**config.mk**
```make
export PLATFORM = asap7
export DESIGN_NAME = mux2_rr_merge
export DESIGN_NICKNAME = d
export VERILOG_FILES = /design/src/rtl/mux_pkg.sv /design/src/rtl/rr_arb2.sv /design/src/rtl/mux2_rr_merge.sv
export SDC_FILE = /design/constraint.sdc
export NUM_CORES = 1
export LEC_CHECK = 0
export BUFFER_PORTS_ARGS = -buffer_cell BUFx2_ASAP7_75t_R
export CORE_UTILIZATION = 56
export CORNER = WC
export DETAILED_ROUTE_END_ITERATION = 8
export GPL_ROUTABILITY_DRIVEN = 0
export HOLD_SLACK_MARGIN = 15.0
export PLACE_DENSITY = 0.93
export RECOVER_POWER = 25
export SKIP_LAST_GASP = 1
export SLEW_MARGIN = 20
export SYNTH_ARGS = -nofsm -noshare
export SYNTH_HDL_FRONTEND = slang
export SYNTH_SLANG_ARGS = --single-unit
```
**constraint.sdc**
```tcl
# times in ps, capacitances in fF
create_clock -name clk -period 880 [get_ports clk]
set_clock_uncertainty 15 [all_clocks]
set_input_delay 132 -clock clk [delete_from_list [all_inputs] [get_ports clk]]
set_output_delay 132 -clock clk [all_outputs]
set_load 0.5 [all_outputs]
```
**src/rtl/mux_pkg.sv**
```systemverilog
// Shared constants for the 1:2 demux / 2:1 merge path.
package mux_pkg;

  localparam int unsigned DATA_W_DEF = 8;
  localparam int unsigned CNT_W_DEF  = 16;

  // Channel indices, also the encoding carried on out_sel / demux s.
  localparam logic CH0 = 1'b0;
  localparam logic CH1 = 1'b1;

endpackage

```
**src/rtl/rr_arb2.sv**
```systemverilog
// Combinational 2-way arbiter, round-robin or fixed priority (ch0 wins).
module rr_arb2
  import mux_pkg::*;
#(
  parameter bit RR_EN = 1'b1
) (
  input  logic [1:0] req,
  input  logic       last_grant,
  output logic [1:0] gnt
);

  // One-hot grant; on contention round-robin favours the channel not served last.
  always_comb begin
    gnt = '0;
    unique case (req)
      2'b01:   gnt = 2'b01;
      2'b10:   gnt = 2'b10;
      2'b11: begin
        if (RR_EN && (last_grant == CH0)) gnt = 2'b10;
        else                              gnt = 2'b01;
      end
      default: gnt = '0;
    endcase
  end

endmodule

```
**src/rtl/mux2_rr_merge.sv**
```systemverilog
// Two-channel merge into a single registered stream tagged with its source index.
module mux2_rr_merge
  import mux_pkg::*;
#(
  parameter int unsigned DATA_W = DATA_W_DEF,
  parameter bit          RR_EN  = 1'b1,
  parameter int unsigned CNT_W  = CNT_W_DEF
) (
  input  logic              clk,
  input  logic              rst,
  input  logic [DATA_W-1:0] in0_data,
  input  logic              in0_valid,
  output logic              in0_ready,
  input  logic [DATA_W-1:0] in1_data,
  input  logic              in1_valid,
  output logic              in1_ready,
  output logic [DATA_W-1:0] out_data,
  output logic              out_sel,
  output logic              out_valid,
  input  logic              out_ready,
  output logic [CNT_W-1:0]  cnt0,
  output logic [CNT_W-1:0]  cnt1
);

  logic [DATA_W-1:0] out_data_q, out_data_d;
  logic              out_sel_q, out_sel_d;
  logic              out_valid_q, out_valid_d;
  logic              last_grant_q, last_grant_d;
  logic [CNT_W-1:0]  cnt0_q, cnt0_d;
  logic [CNT_W-1:0]  cnt1_q, cnt1_d;

  logic       load;
  logic [1:0] gnt;
  logic       acc0, acc1;

  rr_arb2 #(.RR_EN(RR_EN)) u_arb (
    .req        ({in1_valid, in0_valid}),
    .last_grant (last_grant_q),
    .gnt        (gnt)
  );

  // Handshake: the single output slot can take a word when empty or draining.
  always_comb begin
    load      = ~out_valid_q | out_ready;
    in0_ready = load & gnt[0] & ~rst;
    in1_ready = load & gnt[1] & ~rst;
    acc0      = in0_ready;
    acc1      = in1_ready;
  end

  // Next-state for output slot, arbitration history and saturating counters.
  always_comb begin
    out_data_d   = out_data_q;
    out_sel_d    = out_sel_q;
    out_valid_d  = out_valid_q;
    last_grant_d = last_grant_q;
    cnt0_d       = cnt0_q;
    cnt1_d       = cnt1_q;
    if (load) begin
      out_valid_d = acc0 | acc1;
      if (acc0 | acc1) begin
        out_data_d   = acc1 ? in1_data : in0_data;
        out_sel_d    = acc1 ? CH1 : CH0;
        last_grant_d = acc1 ? CH1 : CH0;
      end
    end
    if (acc0 && (cnt0_q != '1)) cnt0_d = cnt0_q + 1'b1;
    if (acc1 && (cnt1_q != '1)) cnt1_d = cnt1_q + 1'b1;
  end

  // State registers with synchronous reset; last_grant=CH1 lets ch0 win first.
  always_ff @(posedge clk) begin
    if (rst) begin
      out_data_q   <= '0;
      out_sel_q    <= CH0;
      out_valid_q  <= 1'b0;
      last_grant_q <= CH1;
      cnt0_q       <= '0;
      cnt1_q       <= '0;
    end else begin
      out_data_q   <= out_data_d;
      out_sel_q    <= out_sel_d;
      out_valid_q  <= out_valid_d;
      last_grant_q <= last_grant_d;
      cnt0_q       <= cnt0_d;
      cnt1_q       <= cnt1_d;
    end
  end

  assign out_data  = out_data_q;
  assign out_sel   = out_sel_q;
  assign out_valid = out_valid_q;
  assign cnt0      = cnt0_q;
  assign cnt1      = cnt1_q;

endmodule

```
Yosys cells after proc, flatten, opt, wreduce, memory -nomap -nowiden --
Index checks and enable logic that the tools add are counted.
Storage, ports and cells: word-level logic and storage cells 28, register bits after elaboration 43, output and inout bits 44
Cells by class: reduce and logical (&&, ||, !) cells 3, eq/ne operators 5, bitwise operators 8, add/subtract/negate cells 2, mux-type cells 4
Operator list (count):
- 16-bit by 1-bit adder with 16-bit output, second input constant | 2
- 16-bit != test, second input constant | 2
- 8-bit two-way mux | 1
- 2-bit one-hot mux with 3 select lines | 1
- 1-bit bitwise AND | 4
- 2-bit equality test, second input constant | 2
- 2-bit by 1-bit equality test with 1-bit output, second input constant | 1
- 1-bit logical AND | 2
- 2-bit two-way mux | 1
- 1-bit NOT | 2
- 1-bit OR | 2
- 2-bit AND reduction | 1
- 1-bit two-way mux | 1

Longest topological paths before layout --
Gate-level depths: netlist of run 1.
word-level depth 6, gate-level depth with buffers 8

Cells and area by module --
A second synthesis of run 1 with hierarchy kept.
Second synthesis, totals: cells, all modules 271, area total of the unflattened synthesis 32.630 µm²
Modules (own cells, without submodules):
- mux2_rr_merge | times used 1, area an instance 32.353 µm², cells an instance 268
- rr_arb2 | times used 1, area an instance 0.277 µm², cells an instance 3

Worst setup path before layout of run 1 --
OpenSTA, ideal clock, no wires.
path type input port to flip-flop, start point in rst, end point reg cnt0_q[5], in the netlist cnt0[5], path slack 378.3 ps, arrival 459.1 ps, stages 7, setup time 27.6 ps, path through BUFx3 INVx1 AND5x1 AND4x1 OR2x2 OA211x2 BUFx2
On the way: longest elaborated chain between the ends 3
Ends and longest elaborated chain:
- start, declared | line mux2_rr_merge.sv:10 | input logic rst,
- 1-bit NOT | line mux2_rr_merge.sv:45 | in0_ready = load & gnt[0] & ~rst;
- 1-bit bitwise AND | line mux2_rr_merge.sv:45
- 1-bit logical AND | line mux2_rr_merge.sv:67 | if (acc0 && (cnt0_q != '1)) cnt0_d = cnt0_q + 1'b1;
- end signal, assigned | line mux2_rr_merge.sv:85 | cnt0_q <= cnt0_d;
- end, declared | line mux2_rr_merge.sv:29 | logic [CNT_W-1:0] cnt0_q, cnt0_d;
Several ways; a longest one is shown, not always the timed one. A chain may end at the register's enable or synchronous reset.

Worst setup path in the final report of run 1 --
start point in rst, end point out in1_ready
On the way: longest elaborated chain between the ends 2
Ends and longest elaborated chain:
- 1-bit NOT | line mux2_rr_merge.sv:46 | in1_ready = load & gnt[1] & ~rst;
- 1-bit bitwise AND | line mux2_rr_merge.sv:46
- end, declared | line mux2_rr_merge.sv:16 | output logic in1_ready,
No other way between the ends.

==> results of run 1 <==
how the worst max path moves through the flow:
stage / end / slack [ps] / depth (start not counted)
2_1_floorplan: cnt0[5] / 378 / 7
3_3_place_gp: in1_ready / 184 / 6
3_5_place_dp: in1_ready / 178 / 6
4_1_cts: in1_ready / 178 / 6
5_1_grt: in1_ready / 148 / 6
6_report: in1_ready / 172 / 6
flip-flops by register name (all words and copies together), names as in the netlist:
signal and flops:
cnt0 16, cnt1 16, last_grant_q 1, out_data 8, out_sel 1, out_valid 1
report_power, final:
group	switching [mW]	internal, mW	leakage (nW)
sequential	0.000949	0.0467	111
clock	0.0140	0.0100	10.8
combinational	0.00422	0.00459	366
cell type report:
class | instances | area share
Clock buffer | 8 | 0.0186
Inverter | 50 | 0.0569
Multi-Input combinational cell | 158 | 0.431
Sequential cell | 43 | 0.326
Tap cell | 56 | 0.0425
Timing Repair Buffer | 66 | 0.125
routing by layer:
metal  track usage  part of all wire
M2           0.182              0.38
M4          0.0308              0.10
M6               0                 0
M7               0                 0
M5          0.0308             0.042
M3           0.155              0.48
cell usage after synthesis:
cell type / number
AND2x2: 6
OA21x2: 9
DFFHQNx1: 43
AO21x1: 12
OR4x1: 7
AO221x1: 8
OR5x1: 4
OAI22x1: 2
AOI221x1: 1
BUFx2: 20
OR2x2: 6
NAND2x1: 10
NOR2x1: 22
OAI21x1: 3
XNOR2x2: 4
AOI21x1: 3
AND5x1: 5
BUFx3: 4
AND4x1: 6
BUFx6f: 1
NOR3x1: 3
AOI211x1: 3
INVx1: 50
AND3x1: 17
OA211x2: 13
OR4x2: 5
OR3x1: 9
kinds of logic (layout without fill, tap and decap cells):
group           Yosys count  after routing  synth area share
flops                    43             43             0.377
xor+xnor                  4              4            0.0193
buf+inv                  75            124             0.125
compound gates           54             54             0.192
simple gates            100            100             0.288
worst min-delay path: cells and delay by family:
kind	cells	cell delay [ps]
buffers and inverters	1	30
AND/OR/NAND/NOR	1	18
AO/OA/AOI/OAI	1	13
layout by cell type (no fill, tap or decap):
master and instances:
AOI211x1 3, OAI21x1 3, OA21x2 9, AND3x1 17, NAND2x1 10, OAI22x1 2
DFFHQNx1 43, AOI221x1 1, AND4x1 6, AO21x1 12, OR5x1 4, NOR3x1 3
AO221x1 8, AND5x1 5, BUFx2 73, OR2x2 6, OR4x1 7, XNOR2x2 4
OA211x2 13, BUFx10 1, OR4x2 5, OR3x1 9, AOI21x1 3, AND2x2 6
NOR2x1 22, INVx1 50
metrics by stage:
stage	setup WS (ps)	power, mW	instance area (µm²)	instances	hold slack [ps]
6_report	172	0.0809	38.5	381	66.9
5_1_grt	148	0.0832	38.5	381	61.9
4_1_cts	178	0.0808	38.5	381	68.2
3_5_place_dp	178	0.0589	37.7	373	69.5
3_3_place_gp	184	0.0588	37.7	373	67.1
2_1_floorplan	378	0.0568	33.3	276	64.0
==> qor.csv, run 1 <==
metric,value,unit
status,completed,
Mapped Cells,276,
CTS Hold Bufs,0,
hold path startpoint,in1_valid,
synth top area cells,"DFFHQNx1, INVx1, NOR2x1, OA211x2, AND3x1",
Layout Nets,345,
Util after Layout,0.663,
CP Capture Type,output pin,
CTS Buffer Depth,2,
total negative slack,0,ps
1st-pass router iterations,2,
"critical path, cell by cell",BUFx2 > INVx1 > AND2x2 > NAND2x1 > INVx1 > BUFx2,
post-synth top area cell,DFFHQNx1,
syn_nets,297,
Pleak,489,nW
M3 WL,297,µm
Worst R2R Path Depth,5,
hold path depth,3,
total wire length,625,µm
CTS clock-pin slew for the worst setup and hold paths,60,ps
GRT Total Usage,0.0816,
root buffer cell,BUFx2,
MaxCap Viol Count,0,
Tcrit/Tclk final,0.805,
worst slew pin tran,145,ps
CTS Buf Count,5,
Critical Path AT,561,ps
Crit Path Class,in2out,
"flops & latches, synth",43,
CTS sink cnt,43,
H-tree Lvls,2,
Max transition margin,0.548,
global-route wire length before repair,1.04,mm
syn_area_per_cell,0.120,µm²
DRT iter0 DRCs,50,
worst r2r src,cnt1[3],
"Slew Viols, Final",0,
CP peak stage delay,94,ps
n_diodes,0,
Routed M4 length,65,µm
Post-Syn Area,33.3,µm²
Critical R2R Capture,cnt1[10],
Final min period,708,ps
register area,12.5,µm²
Layout area overhead,15.7,%
Via-to-Cell Ratio,6.79,
Worst setup SP type,input port,
remaining global-route overflow,0,
detailed placement HPWL,492,µm
WP data required,733,ps
crit-path leading delay family,buffers and inverters,
ANT nets after route,0,
Hold EP,out_valid,
# Post-CTS Setup Buffers,0,
Setup crit start,rst,
PD cells,2100,mW/mm²
Core Area,58.0,µm²
Worst-Skew Late Latency,81,ps
CTS tree,done,
post-CTS sizing,0,
io pins,65,
area occupied by multi-input gates,16.6,µm²
Final setup viols,0,
R2R Setup Slk,404,ps
share of the synthesized area in the top cell type,0.377,
post-synth cell types,27,
synth warn,1,
initial core utilization,0.574,
WL/cell,1.64,µm
vias in the first global route,2440,
CP bufs+invs,4,
Max VDD drop,0.679,mV
Port Buf Inserts,64,
Crit-path slowest cell,INVx1,
share of cells above drive strength 1,0.360,
Final Hold Vio Count,0,
crit path max fanout,18,
RSZ-0062 raised after global routing,no,
die width,9.71,µm
DRC violations left,0,
worst min-delay path class,in2reg,
Chip Height,9.71,µm
die area,94.2,µm²
FMAX,1.41,GHz
number of core rows,28,
sequential fraction of the synthesis area,0.377,
pin count of the biggest net entering global routing,24,
WL M2,235,µm
fillers,318,
Vias,2588,
Note: power is estimated with default switching activity, not from simulation.
==> run 2, diff against run 1 <==
Settings changed: ABC_AREA from default to 1, CORE_UTILIZATION 56 to 51, PLACE_DENSITY 0.93 to 0.88.
Clock period 880 ps to 640 ps, I/O delays scaled along.
==> run 2 against run 1 <==
  * Sequential share of layout area shrank 6.8 points
  * Register-to-register slack lost 280 ps
  * Synthesized cell count grew 33%
  * Count of clock-buffer cells in the layout is the same
  * Combinational power grew 95%
  * Worst hold slack lost 38 ps
  * Cell area grew 26%
  * Total power grew 59%
  * Sequential power grew 37%
  * Sequential cell count is the same
  * Critical path depth shrank 2
  * First-iteration DRC count grew 32%
  * Largest power group unchanged
==> qor.csv, run 2 <==
metric,value,unit,change
Crit-path slowest cell,DFFHQNx1,,
critical path endpoint,in1_ready,,
root buffer cell,BUFx2,,
Placement Cell Area,47.6,µm²,+26%
Post-Syn Area,42.0,µm²,+26%
area occupied by multi-input gates,25.6,µm²,+54%
DRT iter0 DRCs,66,,+32%
1st-pass router iterations,4,,+2
syn_area_per_cell,0.114,µm²,-5.2%
Worst R2R Path Depth,7,,+2
# Post-CTS Setup Buffers,0,,unchanged
register area,12.5,µm²,unchanged
placed cell count,487,,+31%
CP Depth,4,,-2
PD cells,2650,mW/mm²,+26%
die width,11.1,µm,+14%
global-route wire length before repair,1.31,mm,+27%
die area,123,µm²,+30%
simple-gate share of the synthesized area,0.337,,+0.0497
CP bufs+invs,2,,-2
CTS clock-pin slew for the worst setup and hold paths,68,ps,+8 ps
vias in the first global route,3058,,+25%
FMAX,1.83,GHz,
"flops & latches, synth",43,,unchanged
synth top area cells,"DFFHQNx1, NOR2x1, AOI21x1, NAND2x1, AO21x1",,
WL/cell,1.60,µm,-2.7%
Pint,0.0964,mW,+57%
register share of total power,0.507,,-0.083
xor-xnor portion of the synthesized cell area,0.0267,,+0.00743
ANT nets after route,0,,unchanged
pin count of the biggest net entering global routing,34,,+42%
"Slew Viols, Final",0,,unchanged
sequential fraction of the synthesis area,0.298,,-0.0786
initial core utilization,0.523,,-0.0507
CTS sink cnt,43,,unchanged
remaining global-route overflow,0,,unchanged
Final setup viols,0,,unchanged
switch share,0.248,,+0.0105
synth warn,1,,unchanged
Max VDD drop,1.03,mV,+52%
H-tree Lvls,2,,unchanged
detailed placement HPWL,618,µm,+26%
Clk pwr share,0.355,,+0.058
Critical R2R Capture,cnt0[14],,
largest family of logic cells by synthesized area,simple AND/OR/NAND/NOR gates,,
Final min period,547,ps,
Max transition margin,0.368,,-0.180
Final Hold Vio Count,0,,unchanged
status,completed,,
CTS Buffer Depth,2,,unchanged
Adder-Cell Fraction of Synth Area,0,,unchanged
CP Capture Type,output pin,,
switching power,0.0319,mW,+66%
R2R Setup Slk,128,ps,-276 ps
WP data required,529,ps,-204 ps
CTS tree,done,,
n_diodes,0,,unchanged
CTS Buf Count,5,,unchanged
MaxCap Viol Count,0,,unchanged
crit-path leading delay family,flip-flops,,
number of core rows,33,,+18%
Port Buf Inserts,64,,unchanged
io pins,65,,unchanged
DRC violations left,0,,unchanged
asr flop ratio synth,0,,unchanged
fillers,455,,+43%
Via-to-Cell Ratio,6.19,,-8.8%
Layout Nets,449,,+30%
top-count cell post-synth,NOR2x1,,
post-synth top area cell,DFFHQNx1,,
"commonest cells after routing, fill and taps aside","BUFx2, NOR2x1, NAND2x1, INVx1",,
Chip Height,11.1,µm,+14%
Crit Path Class,reg2out,,
crit path max fanout,18,,unchanged
Setup crit start,last_grant_q,,
Critical Path AT,436,ps,-125 ps
final instance area,48.6,µm²,+26%
Worst-Skew Late Latency,84,ps,+4 ps
commonest cells in the netlist,"NOR2x1, NAND2x1, INVx1, AOI21x1, DFFHQNx1",,
Vias,3065,,+18%
"critical path, cell by cell",INVx1 > AO21x1 > NOR2x2 > BUFx2,,
Worst setup SP type,flip-flop,,
Comb pwr share,0.139,,+0.026
worst min-delay path class,in2reg,,
Main synth FF type,DFFHQNx1,,
post-CTS sizing,0,,unchanged
worst r2r src,cnt0[7],,
Finished Layout Cells,495,,+30%
RSZ-0062 raised after global routing,no,,
Core Area,80.4,µm²,+39%
Pleak,581,nW,+19%
Tcrit/Tclk final,0.854,,
share of cells above drive strength 1,0.242,,-0.118
post-synthesis compound-gate area fraction,0.247,,+0.0551
post-synth cell types,23,,-15%
total negative slack,0,ps,unchanged
CP peak stage delay,101,ps,+7 ps
total wire length,790,µm,+26%
syn_nets,389,,+31%
"most common cell after layout, fill and taps aside",BUFx2,,
share of the synthesized area in the top cell type,0.298,,-0.0786
Mapped Cells,368,,+33%
GRT Total Usage,0.0803,,-0.00135
CTS Hold Bufs,0,,unchanged
worst slew pin tran,202,ps,+57.7 ps
Layout area overhead,15.7,%,about the same
[run 2: routing by layer]
layer	track usage	up-vias	wire length, µm	part of all wire
M1	-	1274	-	-
M2	0.183	1596	315	0.40
M3	0.155	155	369	0.47
M4	0.0263	40	68	0.086
M5	0.0273	0	36	0.046
M6	0	0	0	0
M7	0	-	0	0
[run 2: worst register-to-register path, stage by stage, from the launching register on]
cell	delay (ps)
DFFHQNx1	130
NOR2x1	44
NAND2x1	34
NOR2x2	37
AOI21x1	86
BUFx2	88
OAI21x1	31
AOI21x1	21
[run 2: worst min path at each step]
stage | to | from | depth (start not counted) | slack, ps
floorplan | cnt0[15] | cnt0[15] | 1 | 69
global placement | cnt0[15] | cnt0[15] | 1 | 73
detailed placement | cnt0[15] | cnt0[15] | 1 | 73
CTS | out_valid | out_ready | 3 | 28
global route | out_valid | out_ready | 3 | 26
finish | out_valid | out_ready | 3 | 29
[run 2: cell families (layout without fill, tap and decap cells)]
group	after synthesis	count (layout)
xor+xnor	7	7
simple gates	151	151
compound gates	96	96
flops	43	43
buf+inv	71	132
[run 2: final cells by class]
class                           count  area share
Timing Repair Buffer               68       0.102
Multi-Input combinational cell    254       0.527
Sequential cell                    43       0.258
Inverter                           56      0.0513
Tap cell                           66      0.0396
Clock buffer                        8      0.0222
[run 2: per-stage QoR]
step	power (mW)	utilization	setup WS [ps]	hold WS, ps
6_report	0.129	0.605	93.3	28.6
5_1_grt	0.132	0.605	69.7	25.9
4_1_cts	0.129	0.606	91.7	28.4
3_5_place_dp	0.0861	0.593	95.4	73.3
3_3_place_gp	0.0859	0.593	108	73.1
2_1_floorplan	0.0821	-	236	69.5
[run 2: power by group through the flow]
stage	registers [mW]	clock network, mW	logic [mW]
4_1_cts	0.0653	0.0459	0.0182
5_1_grt	0.0655	0.0477	0.0190
3_3_place_gp	0.0680	0	0.0179
3_5_place_dp	0.0680	0	0.0181
6_report	0.0653	0.0458	0.0179
2_1_floorplan	0.0679	0	0.0142
==> run 3, diff against run 2 <==
Settings changed: SKIP_LAST_GASP 1 to default.
Clock period 640 ps to 480 ps, I/O delays scaled along.
==> run 3 against run 2 <==
  * Final cell count is 1.6% higher
  * Worst setup slack worse by 72 ps
  * Routed wire length up 0.76%
  * Combinational power increased by 40%
  * Worst hold slack worse by 3.0 ps
  * Via count grew 3.4%
  * Utilization up 0.51 points
  * Critical path type unchanged
  * Largest cell class unchanged
  * Largest power group unchanged
  * Highest routed layer unchanged
==> qor.csv, run 3 (same netlist as run 2, synthesis figures left out) <==
metric,value,unit,change
Pleak,588,nW,+1.1%
Worst-Skew Late Latency,82,ps,-2 ps
number of core rows,33,,unchanged
CTS sink cnt,43,,unchanged
GRT Total Usage,0.0813,,+0.00104
MaxCap Viol Count,0,,unchanged
Layout area overhead,16.7,%,
H-tree Lvls,2,,unchanged
CTS Buf Count,5,,unchanged
share of cells above drive strength 1,0.259,,+0.0162
global-route wire length before repair,1.33,mm,+0.84%
1st-pass router iterations,3,,-1
crit-path leading delay family,flip-flops,,
WL/cell,1.58,µm,-0.84%
Max transition margin,0.394,,+0.0265
final instance area,49.0,µm²,+0.84%
CP Depth,4,,unchanged
CP Capture Type,output pin,,
die area,123,µm²,unchanged
Setup crit start,out_valid,,
pin count of the biggest net entering global routing,34,,unchanged
Max VDD drop,1.21,mV,+18%
Crit-path slowest cell,DFFHQNx1,,
worst setup margin,21.1,ps,-72.2 ps
ANT nets after route,0,,unchanged
FMAX,2.18,GHz,
Worst setup SP type,flip-flop,,
remaining global-route overflow,0,,unchanged
n_diodes,0,,unchanged
root buffer cell,BUFx2,,
"commonest cells after routing, fill and taps aside","BUFx2, NOR2x1, NAND2x1, INVx1",,
worst r2r src,out_valid,,
Final min period,459,ps,
Final setup viols,0,,unchanged
CP peak stage delay,103,ps,+2 ps
Critical Path AT,372,ps,-64 ps
status,completed,,
Core Area,80.4,µm²,unchanged
Chip Height,11.1,µm,unchanged
RSZ-0062 raised after global routing,no,,
"critical path, cell by cell",OAI21x1 > NOR2x2 > BUFx6f > BUFx2,,
vias in the first global route,3059,,+0.033%
Final Hold Vio Count,0,,unchanged
CTS tree,done,,
Crit Path Class,reg2out,,
total wire length,796,µm,+0.76%
Layout Nets,458,,+2.0%
Port Buf Inserts,64,,unchanged
DRT iter0 DRCs,60,,-9.1%
critical path endpoint,in0_ready,,
worst slew pin tran,194,ps,-8.47 ps
Worst R2R Path Depth,8,,+1
Final Power,0.157,mW,+22%
R2R Setup Slk,22,ps,-106 ps
DRC violations left,0,,unchanged
initial core utilization,0.523,,unchanged
WP data required,393,ps,-136 ps
total negative slack,0,ps,unchanged
Vias,3168,,+3.4%
PD cells,3200,mW/mm²,+20%
CTS Buffer Depth,2,,unchanged
CTS clock-pin slew for the worst setup and hold paths,62,ps,-6 ps
Setup WS pre-CTS,40.1,ps,-55.3 ps
"most common cell after layout, fill and taps aside",BUFx2,,
Critical R2R Capture,cnt0[1],,
detailed placement HPWL,619,µm,about the same
crit path max fanout,15,,-3
io pins,65,,unchanged
die width,11.1,µm,unchanged
Via-to-Cell Ratio,6.30,,+1.7%
Placement Cell Area,48.1,µm²,+1.1%
Util after Layout,0.610,,+0.00508
"Slew Viols, Final",0,,unchanged
CP bufs+invs,2,,unchanged
worst min-delay path class,in2reg,,
Tcrit/Tclk final,0.956,,
## run 3: per-layer routing
metal / vias to the layer above / GRT usage / share of wire / routed length, µm
M7: - / 0 / 0 / 0
M6: 0 / 0 / 0 / 0
M5: 0 / 0.0270 / 0.043 / 34
M4: 38 / 0.0279 / 0.099 / 79
M3: 168 / 0.159 / 0.47 / 373
M2: 1671 / 0.183 / 0.39 / 308
M1: 1291 / - / - / -
## run 3: cell type report
class                   count  area, µm²
flip-flops and latches     43       12.5
multi-input cells         254       25.7
clock buffers               7      0.685
inverters                  56       2.49
well taps                  66       1.92
repair buffers             77       5.72
fillers                   452       31.3
## run 3: worst min path at each step
stage / end / cells past startpoint / startpoint
4_1_cts: out_data[5] / 4 / in0_data[5]
6_report: out_data[5] / 4 / in0_data[5]
3_3_place_gp: cnt1[15] / 1 / cnt1[15]
5_1_grt: out_data[0] / 4 / in0_data[0]
2_1_floorplan: cnt0[15] / 1 / cnt0[15]
3_5_place_dp: cnt1[15] / 1 / cnt1[15]
## run 3: what timing repair did
action,CTS,global route
hold buffers,1,0
gates cloned,0,0
gates resized for setup,1,0
hold endpoints to repair,1,0
setup buffers,0,2
setup endpoints to repair,1,2
pin swaps,0,1
## run 3: per-stage QoR
stage	cells	hold slack (ps)
floorplan	368	69.5
global placement	493	72.3
detailed placement	493	73.7
CTS	501	23.6
global route	503	20.1
finish	503	25.6
## run 3: power by group
group          switching [mW]  internal, mW
Sequential            0.00103        0.0858
Combinational          0.0141        0.0104
Clock                  0.0265        0.0182
Total                  0.0416         0.114
## run 3: worst reg2reg max path, stage by stage, from the launching register on
cell and delay [ps]:
DFFHQNx1 103, OAI21x1 56, BUFx2 46, INVx1 25
NAND2x1 46, AOI21x1 26, BUFx2 56, AO21x1 47
NOR2x1 16
